[src/rtl/ser_rx_pkg.sv]
// Shared types and defaults for the serial-to-parallel receiver.
// PARITY_CHECK_EN adds the PAR state to the FSM at build time.
package ser_rx_pkg;

  localparam int DEFAULT_WIDTH = 16;

  typedef enum logic [1:0] {
    IDLE = 2'd0,
    RECV = 2'd1,
    DONE = 2'd2,
    PAR  = 2'd3
  } state_t;

endpackage

[src/rtl/bit_counter.sv]
// Enabled up-counter with synchronous clear, reset and a terminal-count
// strobe. The count returns to 0 after WIDTH-1, so it never runs past
// the last bit index.
module bit_counter #(
  parameter int WIDTH = 16,
  parameter int CNT_W = $clog2(WIDTH)
) (
  input  logic clk,
  input  logic rst,
  input  logic clr,
  input  logic en,
  output logic tc
);

  logic [CNT_W-1:0] count;

  assign tc = en && (count == CNT_W'(WIDTH - 1));

  // Count enabled bits; clear on reset, on request, or after the last bit
  always_ff @(posedge clk) begin
    if (rst || clr) count <= '0;
    else if (en)    count <= tc ? '0 : count + 1'b1;
  end

endmodule

[src/rtl/ser_to_par_rx.sv]
// Serial-in, parallel-out receiver, MSB first, with a valid/ack word
// handshake and a sticky overrun flag.
// Optional build macro PARITY_CHECK_EN: one trailing even-parity bit per
// word, checked in a PAR state and reported on parErr.
module ser_to_par_rx
  import ser_rx_pkg::*;
#(
  parameter int WIDTH = DEFAULT_WIDTH,
  parameter int CNT_W = $clog2(WIDTH)
) (
  input  logic             clk,
  input  logic             rst,
  input  logic             start,
  input  logic             bitValid,
  input  logic             serIn,
  input  logic             dataAck,
  output logic [WIDTH-1:0] dataOut,
  output logic             dataValid,
  output logic             busy,
`ifdef PARITY_CHECK_EN
  output logic             parErr,
`endif
  output logic             overrun
);

  state_t           state, state_nxt;
  logic [WIDTH-1:0] shReg;
  logic             cnt_clr, cnt_en, cnt_tc;
  logic             sh_clr, sh_shift, load_out;
  logic             set_valid, clr_valid, set_ovr;
`ifdef PARITY_CHECK_EN
  logic             par_sample;
`endif

  bit_counter #(.WIDTH(WIDTH), .CNT_W(CNT_W)) u_bit_cnt (
    .clk (clk),
    .rst (rst),
    .clr (cnt_clr),
    .en  (cnt_en),
    .tc  (cnt_tc)
  );

`ifdef PARITY_CHECK_EN
  assign busy = (state == RECV) || (state == PAR);
`else
  assign busy = (state == RECV);
`endif

  // State register
  always_ff @(posedge clk) begin
    if (rst) state <= IDLE;
    else     state <= state_nxt;
  end

  // Next-state and datapath control strobes
  always_comb begin
    state_nxt = state;
    cnt_clr   = 1'b0;
    cnt_en    = 1'b0;
    sh_clr    = 1'b0;
    sh_shift  = 1'b0;
    load_out  = 1'b0;
    set_valid = 1'b0;
    clr_valid = 1'b0;
    set_ovr   = 1'b0;
`ifdef PARITY_CHECK_EN
    par_sample = 1'b0;
`endif
    case (state)
      IDLE: begin
        if (start) begin
          cnt_clr   = 1'b1;
          sh_clr    = 1'b1;
          state_nxt = RECV;
        end
      end
      RECV: begin
        if (bitValid) begin
          cnt_en   = 1'b1;
          sh_shift = 1'b1;
          if (cnt_tc) begin
            load_out  = 1'b1;
`ifdef PARITY_CHECK_EN
            state_nxt = PAR;
`else
            set_valid = 1'b1;
            state_nxt = DONE;
`endif
          end
        end
      end
`ifdef PARITY_CHECK_EN
      PAR: begin
        if (bitValid) begin
          par_sample = 1'b1;
          set_valid  = 1'b1;
          state_nxt  = DONE;
        end
      end
`endif
      DONE: begin
        if (dataAck) begin
          clr_valid = 1'b1;
          if (start) begin
            // Ack and start together: straight back to RECV, no bubble
            cnt_clr   = 1'b1;
            sh_clr    = 1'b1;
            state_nxt = RECV;
          end else begin
            state_nxt = IDLE;
          end
        end else if (start) begin
          // New word requested while the old one is unconsumed
          set_ovr = 1'b1;
        end
      end
      default: state_nxt = IDLE;
    endcase
  end

  // Shift register, output word, valid and sticky overrun
  always_ff @(posedge clk) begin
    if (rst) begin
      shReg     <= '0;
      dataOut   <= '0;
      dataValid <= 1'b0;
      overrun   <= 1'b0;
    end else begin
      if (sh_clr)        shReg <= '0;
      else if (sh_shift) shReg <= {shReg[WIDTH-2:0], serIn};
      if (load_out)      dataOut <= {shReg[WIDTH-2:0], serIn};
      if (set_valid)     dataValid <= 1'b1;
      else if (clr_valid) dataValid <= 1'b0;
      if (set_ovr)       overrun <= 1'b1;
    end
  end

`ifdef PARITY_CHECK_EN
  // Even parity over the word plus its parity bit; held until the next check
  always_ff @(posedge clk) begin
    if (rst)             parErr <= 1'b0;
    else if (par_sample) parErr <= (^dataOut) ^ serIn;
  end
`endif

endmodule

[config.mk]
export PLATFORM = asap7
export DESIGN_NAME = ser_to_par_rx
export DESIGN_NICKNAME = d
export VERILOG_FILES = /design/src/rtl/ser_rx_pkg.sv /design/src/rtl/bit_counter.sv /design/src/rtl/ser_to_par_rx.sv
export SDC_FILE = /design/constraint.sdc
export NUM_CORES = 1
export LEC_CHECK = 0
export BUFFER_PORTS_ARGS = -buffer_cell BUFx4_ASAP7_75t_R
export CAP_MARGIN = 20
export CORE_MARGIN = 1.5
export CORE_UTILIZATION = 35
export CORNER = WC
export DETAILED_ROUTE_END_ITERATION = 7
export HOLD_SLACK_MARGIN = 10.0
export PLACE_DENSITY = 0.63
export SLEW_MARGIN = 5
export SYNTH_ARGS = -nofsm -noshare
export SYNTH_HDL_FRONTEND = slang
export SYNTH_HIERARCHICAL = 1
export SYNTH_MINIMUM_KEEP_SIZE = 0
export SYNTH_SLANG_ARGS = --single-unit
[constraint.sdc]
# times in ps, capacitances in fF
create_clock -name clk -period 1854 [get_ports clk]
set_input_delay 370.8 -clock clk [delete_from_list [all_inputs] [get_ports clk]]
set_output_delay 370.8 -clock clk [all_outputs]
set_load 1 [all_outputs]
==> Word-level counts from Yosys, hierarchy flattened <==
Index checks and enable logic that the tools add are counted.
{ "totals": {"reg_bits": 39, "in_bits": 6, "out_inout_bits": 19} }
{ "op_classes": {"add_sub_neg": 1, "eq_ne": 7, "mux": 21, "reduce_logical": 6} }
{ "op_table": {"columns": ["cell", "count"], "rows": [
  ["1-bit 2-to-1 mux", 14],
  ["2-bit 2-to-1 mux", 4],
  ["2-bit inequality test, second input constant", 3],
  ["2-bit case mux with 3 select lines", 1],
  ["4-bit by 1-bit adder with 4-bit output, second input constant", 1],
  ["4-bit equality test, second input constant", 1],
  ["4-bit 2-to-1 mux", 1],
  ["4-bit AND reduction", 1],
  ["2-bit by 1-bit equality test with 1-bit output, second input constant", 1],
  ["2-bit equality test, second input constant", 1],
  ["2-bit logical NOT", 1],
  ["2-bit by 1-bit inequality test with 1-bit output, second input constant", 1],
  ["1-bit case mux with 2 select lines", 1],
  ["2-bit nonzero test", 1],
  ["2-bit OR reduction", 1],
  ["1-bit logical AND", 1],
  ["1-bit logical OR", 1]
]} }

==> Longest topological paths before layout <==
Gate-level depths: netlist of the first run.
{ "depth": {"depth_word": 7, "ltp_mapped": 14, "depth_no_buf": 9} }

==> Modules after synthesis <==
Netlist of the first run, hierarchy kept.
{ "modules_own_cells": {"columns": ["mod", "n_inst", "cells_per_inst", "area_each_um2"], "rows": [
  ["ser_to_par_rx", 1, 157, 23.255],
  ["bit_counter", 1, 23, 2.989]
]} }

==> Worst setup path after synthesis of the first run <==
Ideal clock, no wire load.
{ "synth_path": {"path_kind": "input -> register", "from": "input port bitValid", "to": "register dataOut[8]", "setup_ps": 29.8, "arrival_ps": 903.1, "setup_slack_ps": 921.1, "cell_stages": 14, "cell_sequence": "BUFx3 INVx1 OR3x1 BUFx2 BUFx2 INVx1 INVx3 OR5x1 INVx1 INVx1 OR4x1 BUFx3 BUFx3 AOI211x1"} }
{ "synth_via": {"elab_chain_len": 6} }
{ "synth_lines": {"columns": ["element", "line_no", "source"], "rows": [
  ["from (decl)", "ser_to_par_rx.sv:14", "input logic bitValid,"],
  ["1-bit 2-to-1 mux", "ser_to_par_rx.sv:78", "if (bitValid) begin"],
  ["1-bit 2-to-1 mux", "ser_to_par_rx.sv:69", "case (state)"],
  ["net cnt_en", "ser_to_par_rx.sv:28", "logic cnt_clr, cnt_en, cnt_tc;"],
  ["1-bit logical AND", "bit_counter.sv:17", "assign tc = en && (count == CNT_W'(WIDTH - 1));"],
  ["net cnt_tc", "ser_to_par_rx.sv:28", null],
  ["1-bit 2-to-1 mux", "ser_to_par_rx.sv:81", "if (cnt_tc) begin"],
  ["1-bit 2-to-1 mux", "ser_to_par_rx.sv:78", null],
  ["1-bit 2-to-1 mux", "ser_to_par_rx.sv:69", null],
  ["to (signal assigned)", "ser_to_par_rx.sv:131", "if (load_out) dataOut <= {shReg[WIDTH-2:0], serIn};"],
  ["to (decl)", "ser_to_par_rx.sv:17", "output logic [WIDTH-1:0] dataOut,"]
]} }
The timed path passes the listed nets, and every way through them passes these cells.
A chain may end at the register's enable or synchronous reset.

==> Worst setup path in the final report of the first run <==
{ "layout_path": {"from": "input port bitValid", "to": "register dataOut[2]"} }
Same word-level chain as after synthesis.

==> metrics.cfg, run 1 <==
[global_routing]
grt_pass1_wl_um=713
grt_overflow=0
track_usage_pct=3.95
grt_pass1_vias=1498
grt_max_degree=37

[timing]
final_hold_viol_count=0
slew_violations=0
fin_worst_skew_ps=8.76
setup_ws_ps=898
finalCritPeriodShare_pct=51.6
final.setup.tns_ps=0
fmax_mhz=1050
holdWs_ps=77.3
rsz0062_at_grt=false
min_period_ps=956
worstMarginPinSlew_ps=235
setup_viol=0
max_slew_margin_pct=26.6

[critical_path]
reg2reg_to=dataOut[2]
cp.required_ps=1910
reg2reg_depth=10
critPathLaunchType=primary input
cp_data_arrival_time_ps=1012
crit_path_end_kind=flip-flop
reg2reg_slack_ps=1011
path_class=in2reg
cp_max_fo=17
crit_path_end=dataOut[2]
rr_startpoint=state[1]
crit_start=bitValid

[drt]
dr_wl_m3_um=183
ant_nets=0
drtIter0Drc=85
dr_total_vias=1567
via_per_inst=6.10
wl_um=412
firstDrtPassIters=3
drc=0
wl_m2_um=193
highest-signal-layer=M5
m4_length_um=26
wire_per_inst_um=1.60

[die]
die-area_um2=136
dieHeight_um=11.7
die_w_um=11.7
io_pins=25
placementRows=31
start_util_pct=36.3
placeableCoreArea_um2=72.3

[job]
max-cap-violations=0

[cts]
clock_latency_ps=81
clkTransAtPathRegs_ps=59
post-cts-setup-buffers=0
cts_buffers=5
htreeDepth=2
cts_resized=0
clockRootBuffer=BUFx2
hold_buffers=0
cts_tree=built
clockBufferDepth=2
clock-sinks=39

[logic_synthesis]
synthArstFlopShare_pct=0
synth-seq-cells=39
synth_area_leader_cell=DFFHQNx1
post-synth-top-area-fraction_pct=43.3
syn_nets=186
syn-instance-count=180
yosysSeqAreaShare_pct=43.3
synth_cell_types=23
netlist_area_um2=26.2
yosysMostFrequentCell=DFFHQNx1
synthTopCellsByArea=DFFHQNx1 43%, AOI211x1 21%, AND4x1 12%
synthFlopType=DFFHQNx1
avgSynthCellArea_um2=0.146
synthTopCellsByCount=39 x DFFHQNx1, 31 x AND4x1, 31 x AOI211x1, 31 x INVx1, 12 x BUFx2
synth_warnings=33

[status]
status=complete, no violations

[final_layout]
area_delta_synth_final_pct=12.7
fin_nets=200
diodes=0
layout-drive-gt1-share_pct=24.1

[placement]
pre_cts_ws_ps=810
place_hpwl_um=277
io_buffers=24
gp_congestion=0.532

[worst_hold_path]
hold_class=reg2reg
holdPathStages=1
min_from=overrun

[pwr]
vdd_drop_max_mv=0.319
power.leakage_uw=0.362
power_density_mw_per_mm2=1180

[critical path, stage by stage]
cell and delay (ps):
BUFx4 46, INVx1 24, OR3x1 125, INVx1 93, INVx3 29, OR5x1 68, INVx1 21, INVx1 14
OR4x1 105, BUFx2 80, AOI211x1 27
[registers in the layout, summed over array words and instances, names as in the netlist]
signal	cells
dataOut	16
dataValid	1
overrun	1
shReg	15
state	2
u_bit_cnt/count	4
[layer usage]
| layer | global-route usage, % | up-vias |
|---|---|---|
| M7 | 0 | - |
| M6 | 0 | 0 |
| M5 | 0.970 | 0 |
| M4 | 1.91 | 14 |
| M3 | 6.84 | 53 |
| M2 | 9.65 | 830 |
| M1 | - | 670 |
[layout make-up]
class | count | area, um2
repair buffers | 26 | 2.60
inverters | 32 | 1.43
well taps | 62 | 1.81
clock inverters | 2 | 0.175
clock buffers | 6 | 0.569
flip-flops and latches | 39 | 11.4
fillers | 357 | 42.7
multi-input cells | 90 | 11.6
[worst min path at each step]
stage / to / slack (ps)
after global placement: overrun / 79
after CTS: overrun / 79
after global routing: overrun / 82
final: overrun / 77
after detailed placement: overrun / 79
after floorplan: overrun / 76
[power by group]
group,switching (uW),internal (uW)
Sequential,0.337,20.0
Clock,6.84,4.43
Combinational,1.78,1.08
[per-stage QoR]
stage	cell area, um2	std cells	utilization, %	power, uW
after floorplan	26.2	180	-	24.3
after global placement	28.8	249	39.9	24.4
after detailed placement	28.8	249	39.9	24.4
after CTS	29.6	257	40.9	35.0
after global routing	29.6	257	40.9	36.0
final	29.6	257	40.9	34.8
[placed cells by master, fill, tap and decap left out]
cell      instances
BUFx2             7
OA211x2           1
OR3x1             4
OA21x2            2
AO21x1            2
AO31x2            2
BUFx4            24
AOI211x1         31
DFFHQNx1         38
AND2x2            3
INVx5             1
AOI21x1           4
DFFHQNx2          1
OR5x1             1
OR2x2             1
AND3x1            2
NOR2x1            2
OR4x1             2
BUFx10            1
AND4x1           31
AND3x2            1
INVx3             2
INVx1            31
OR4x2             1
[cells by family (layout without fill, tap and decap cells)]
| kind of cell | Yosys count | after routing | share of synthesized area (%) |
|---|---|---|---|
| AND/OR/NAND/NOR | 48 | 48 | 18.1 |
| flip-flops | 39 | 39 | 43.3 |
| buffers and inverters | 51 | 66 | 12.4 |
| AO/OA/AOI/OAI | 42 | 42 | 26.1 |
(Power assumes the default switching activity.)
==> run 2: changes to the inputs <==
- clock period: 1854 -> 990 ps (I/O delays scaled with it)
==> run 2 against run 1 <==
  * Combinational power grew 83%
  * Sequential power grew 87%
  * Power grew 130%
  * Sequential share of layout area shrank 0.98 points
  * Cell area grew 2.6%
  * Largest cell class unchanged
  * Cell count grew 0.39%
  * Utilization grew 1.1 points
  * Worst hold slack lost 0.30 ps
  * Critical path type is now reg2reg
==> metrics.cfg, run 2 (synthesized netlist as in run 1, its figures left out) <==
[final_layout]
reg_top3=dataOut (16), shReg (15), u_bit_cnt/count (4)
multi_input_area_um2=11.6
diodes=0
largest_reg_flops=16
final_cell_mix=38 x DFFHQNx1, 31 x INVx1, 31 x AND4x1, 31 x AOI211x1, 24 x BUFx4
largest_register=dataOut
seq_area_um2=11.4
fin_nets=201
layout-drive-gt1-share_pct=24.5
final_common_cell=DFFHQNx1
fillers=354
area_delta_synth_final_pct=15.6

[pwr]
power_uw=79.9
power_density_mw_per_mm2=2630
power.leakage_uw=0.380
vdd_drop_max_mv=0.830

[placement]
io_buffers=24
gp_congestion=0.511
pre_cts_ws_ps=249
place_hpwl_um=277

[critical_path]
path_cells=INVx1, OR3x1, INVx1, INVx3, OR5x1, INVx1, INVx1, OR4x1, BUFx2, AOI211x1
cp.required_ps=1047
slowest_delay_ps=183
path_common_cell=INVx1
cp_data_arrival_time_ps=782
crit_path_end_kind=flip-flop
critPathLaunchType=flip-flop
cpMaxStageDelayCell=DFFHQNx2
cp_max_fo=36
path_class=reg2reg

[timing]
min_period_ps=725
setup_viol=0
rsz0062_at_grt=false
slew_violations=0
setup_ws_ps=265
final.setup.tns_ps=0
finalCritPeriodShare_pct=73.2
fin_worst_skew_ps=10.0
final_hold_viol_count=0
max_slew_margin_pct=38.5
worstMarginPinSlew_ps=197
fmax_mhz=1380

[die]
placeableCoreArea_um2=72.3
dieHeight_um=11.7
die_w_um=11.7
start_util_pct=36.3
die-area_um2=136
io_pins=25
placementRows=31

[cts]
hold_buffers=0
clock_latency_ps=82
clockRootBuffer=BUFx2
cts_tree=built
htreeDepth=2
clock-sinks=39
cts_buffers=5
clockBufferDepth=2
clkTransAtPathRegs_ps=63
cts_resized=0
post-cts-setup-buffers=0

[global_routing]
grt_overflow=0
grt_max_degree=37
track_usage_pct=3.99
grt_pass1_vias=1572
grt_pass1_wl_um=726

[job]
max-cap-violations=0

[drt]
drc=0
via_per_inst=6.34
drtIter0Drc=63
ant_nets=0
wire_per_inst_um=1.64
wl_um=424
firstDrtPassIters=2
dr_total_vias=1635

[status]
status=complete, no violations

[worst_hold_path]
hold_class=reg2reg

-- run 2: changes by cell type in the layout (fill, tap and decap cells not counted) --
| cell | before | now |
|---|---|---|
| INVx5 | 1 | 0 |
| BUFx24 | 0 | 2 |
| BUFx2 | 7 | 8 |
| INVx3 | 2 | 1 |
-- run 2: where the power goes --
group          internal, uW  leakage (uW)  switching, uW
logic                  2.05         0.252           3.39
clock network          23.2        0.0288           12.8
registers              37.5        0.0997          0.635
-- run 2: worst paths after layout --
check | startpoint | endpoint | slack [ps] | depth (start not counted)
worst max-delay path | state[1] | dataOut[1] | 265 | 10
worst min-delay path | overrun | overrun | 77 | 1
worst max register to register | state[1] | dataOut[1] | 265 | 10
worst min register to register | overrun | overrun | 77 | 1
-- run 2: area by class of cell --
type / instances / area share (%)
clock buffer: 8 / 4.76
multi-input combinational: 90 / 38.3
sequential: 39 / 37.5
inverter: 32 / 4.71
timing repair buffer: 27 / 8.79
tap: 62 / 5.96
-- run 2: critical path: cells and delay by family, from the launching register on --
family	cells	cell delay, ps
and+or+nand+nor	3	230
DFF	1	183
buffers and inverters	6	251
AOI/OAI and AO/OA	1	28
-- run 2: metal layers --
layer	up-vias	track usage (%)	wire, um	share of wire, %
M1	672	-	-	-
M2	887	9.70	194	46
M3	59	6.91	191	45
M4	17	1.79	27	6.4
M5	0	1.15	10	2.4
M6	0	0	0	0
M7	-	0	0	0
-- run 2: metrics by stage --
stage | instance area, um2 | utilization [%] | hold slack (ps) | instances
floorplan | 26.2 | - | 76.3 | 180
global placement | 28.9 | 40.0 | 79.0 | 250
detailed placement | 28.9 | 40.0 | 79.4 | 250
CTS | 30.3 | 42.0 | 78.3 | 258
global route | 30.3 | 42.0 | 80.8 | 258
finish | 30.3 | 42.0 | 77.0 | 258
==> run 3: changes to the inputs <==
- ABC_AREA: not set -> 1
- clock period: 990 -> 720 ps (I/O delays scaled with it)
==> run 3 against run 2 <==
  * Clock skew is 1.1 ps lower
  * Clock power is 18% lower
  * Combinational power grew 74%
  * Non-clock buffer count increased by 1
  * Flip-flop and latch count did not move
  * Utilization shrank 2.7 points
  * Clock-buffer cell count is 1 lower
  * Via count is 14% higher
  * Cell count up 23%
  * Cell area up 17%
  * Critical path type is now reg2out
  * Largest cell class unchanged
==> metrics.cfg, run 3 <==
[global_routing]
grt_overflow=0
grt_pass1_vias=1758
grt_pass1_wl_um=824
track_usage_pct=3.85
grt_max_degree=32

[cts]
hold_buffers=0
clock-sinks=39
clock_latency_ps=81
clockBufferDepth=2
post-cts-setup-buffers=0
cts_buffers=5
cts_tree=built
clkTransAtPathRegs_ps=59
cts_resized=0
htreeDepth=2
clockRootBuffer=BUFx2

[logic_synthesis]
syn_nets=235
netlist_area_um2=32.7
synthArstFlopShare_pct=0
synth-seq-cells=39
synthFlopType=DFFHQNx1
synth_warnings=33
synthTopCellsByCount=39 x DFFHQNx1, 38 x INVx1, 36 x AOI21x1, 35 x OAI21x1, 32 x NAND3x1
yosysMostFrequentCell=DFFHQNx1
syn-instance-count=229
synthTopCellsByArea=DFFHQNx1 35%, NAND3x1 16%, AOI21x1 13%
synth_cell_types=21
post-synth-top-area-fraction_pct=34.7
avgSynthCellArea_um2=0.143
yosysSeqAreaShare_pct=34.7
synth_area_leader_cell=DFFHQNx1

[final_layout]
design_area_um2=35.6
final_common_cell=DFFHQNx1
fillers=469
diodes=0
final_cell_mix=39 x DFFHQNx1, 38 x INVx1, 36 x AOI21x1
area_delta_synth_final_pct=8.81
layout-drive-gt1-share_pct=21.8
multi_input_area_um2=16.7
largest_register=dataOut
seq_area_um2=11.4
largest_reg_flops=16
fin_nets=253
reg_top3=dataOut (16), shReg (15), u_bit_cnt/count (4)

[status]
status=complete, no violations

[die]
placeableCoreArea_um2=90.8
dieHeight_um=12.7
die-area_um2=161
die_w_um=12.7
io_pins=25
start_util_pct=36.1
placementRows=35

[critical_path]
crit_path_end_kind=primary output
path_class=reg2out
cp.required_ps=576
cp_data_arrival_time_ps=405
cp_max_fo=17
critPathLaunchType=flip-flop

[placement]
postPlaceCellArea_um2=34.9
place_hpwl_um=328
io_buffers=24
gp_congestion=0.503

[drt]
wl_um=468
dr_total_vias=1862
drtIter0Drc=40
firstDrtPassIters=2
drc=0
via_per_inst=5.86
wire_per_inst_um=1.47
ant_nets=0

[timing]
max_slew_margin_pct=19.3
final.setup.tns_ps=0
slew_violations=0
worstMarginPinSlew_ps=258
rsz0062_at_grt=false
finalCritPeriodShare_pct=76.3
final_hold_viol_count=0
setup_viol=0
fin_worst_skew_ps=8.94
min_period_ps=549
fmax_mhz=1820

[pwr]
vdd_drop_max_mv=0.670
power.leakage_uw=0.410
power_density_mw_per_mm2=2530

[worst_hold_path]
hold_class=reg2reg

[job]
max-cap-violations=0

==> run 3: cell count changes after synthesis, sizes merged, moves of 3 or more <==
cell and delta:
NOR2 +8, AND4 -31, NAND2 +11, OR4 -3, AOI21 +32, NAND3 +32, INV +11, OR3 -3
AOI211 -31, OAI21 +35
==> run 3: through the flow <==
| step | hold slack [ps] | utilization, % | worst slack, ps | std cells | power [uW] |
|---|---|---|---|---|---|
| floorplan | 76.4 | - | 189 | 229 | 63.9 |
| global placement | 79.4 | 38.4 | 212 | 310 | 63.1 |
| detailed placement | 79.5 | 38.4 | 206 | 310 | 63.1 |
| CTS | 79.5 | 39.2 | 165 | 318 | 90.9 |
| global route | 82.3 | 39.2 | 145 | 318 | 93.4 |
| finish | 78.1 | 39.2 | 171 | 318 | 90.3 |
==> run 3: final timing paths <==
| check | startpoint | end | cells after the start | slack, ps |
|---|---|---|---|---|
| min reg2reg | overrun | overrun | 1 | 78 |
| max reg2reg | state[0] | dataOut[4] | 8 | 247 |
| min | overrun | overrun | 1 | 78 |
| max | state[1] | busy | 3 | 171 |
==> run 3: cell type report <==
type,count,area share [%]
multi-input cells,130,46.8
flip-flops and latches,39,31.9
repair buffers,28,7.73
well taps,70,5.73
inverters,43,5.69
clock buffers,7,1.92
clock inverters,1,0.205
==> run 3: routing by layer <==
| layer | track usage [%] | routed length, um | vias to the layer above |
|---|---|---|---|
| M1 | - | - | 768 |
| M2 | 8.62 | 207 | 1030 |
| M3 | 7.38 | 217 | 46 |
| M4 | 1.47 | 24 | 18 |
| M5 | 1.36 | 18 | 0 |
| M6 | 0 | 0 | 0 |
| M7 | 0 | 0 | - |
==> run 3: kinds of logic after synthesis <==
group	count (synthesis)	share of synthesized area (%)
flops	39	34.7
compound gates	72	25.6
simple gates	58	25.4
buf+inv	60	14.3
==> run 3: critical path: stages (launching register included) <==
cell	delay (ps)
DFFHQNx1	132
INVx4	28
NOR2x2	82
BUFx4	77
==> run 3: report_power, final <==
group	switching (uW)	internal, uW	leakage, uW
logic	7.72	1.87	0.300
registers	0.478	50.3	0.0980
clock network	16.9	12.6	0.0119
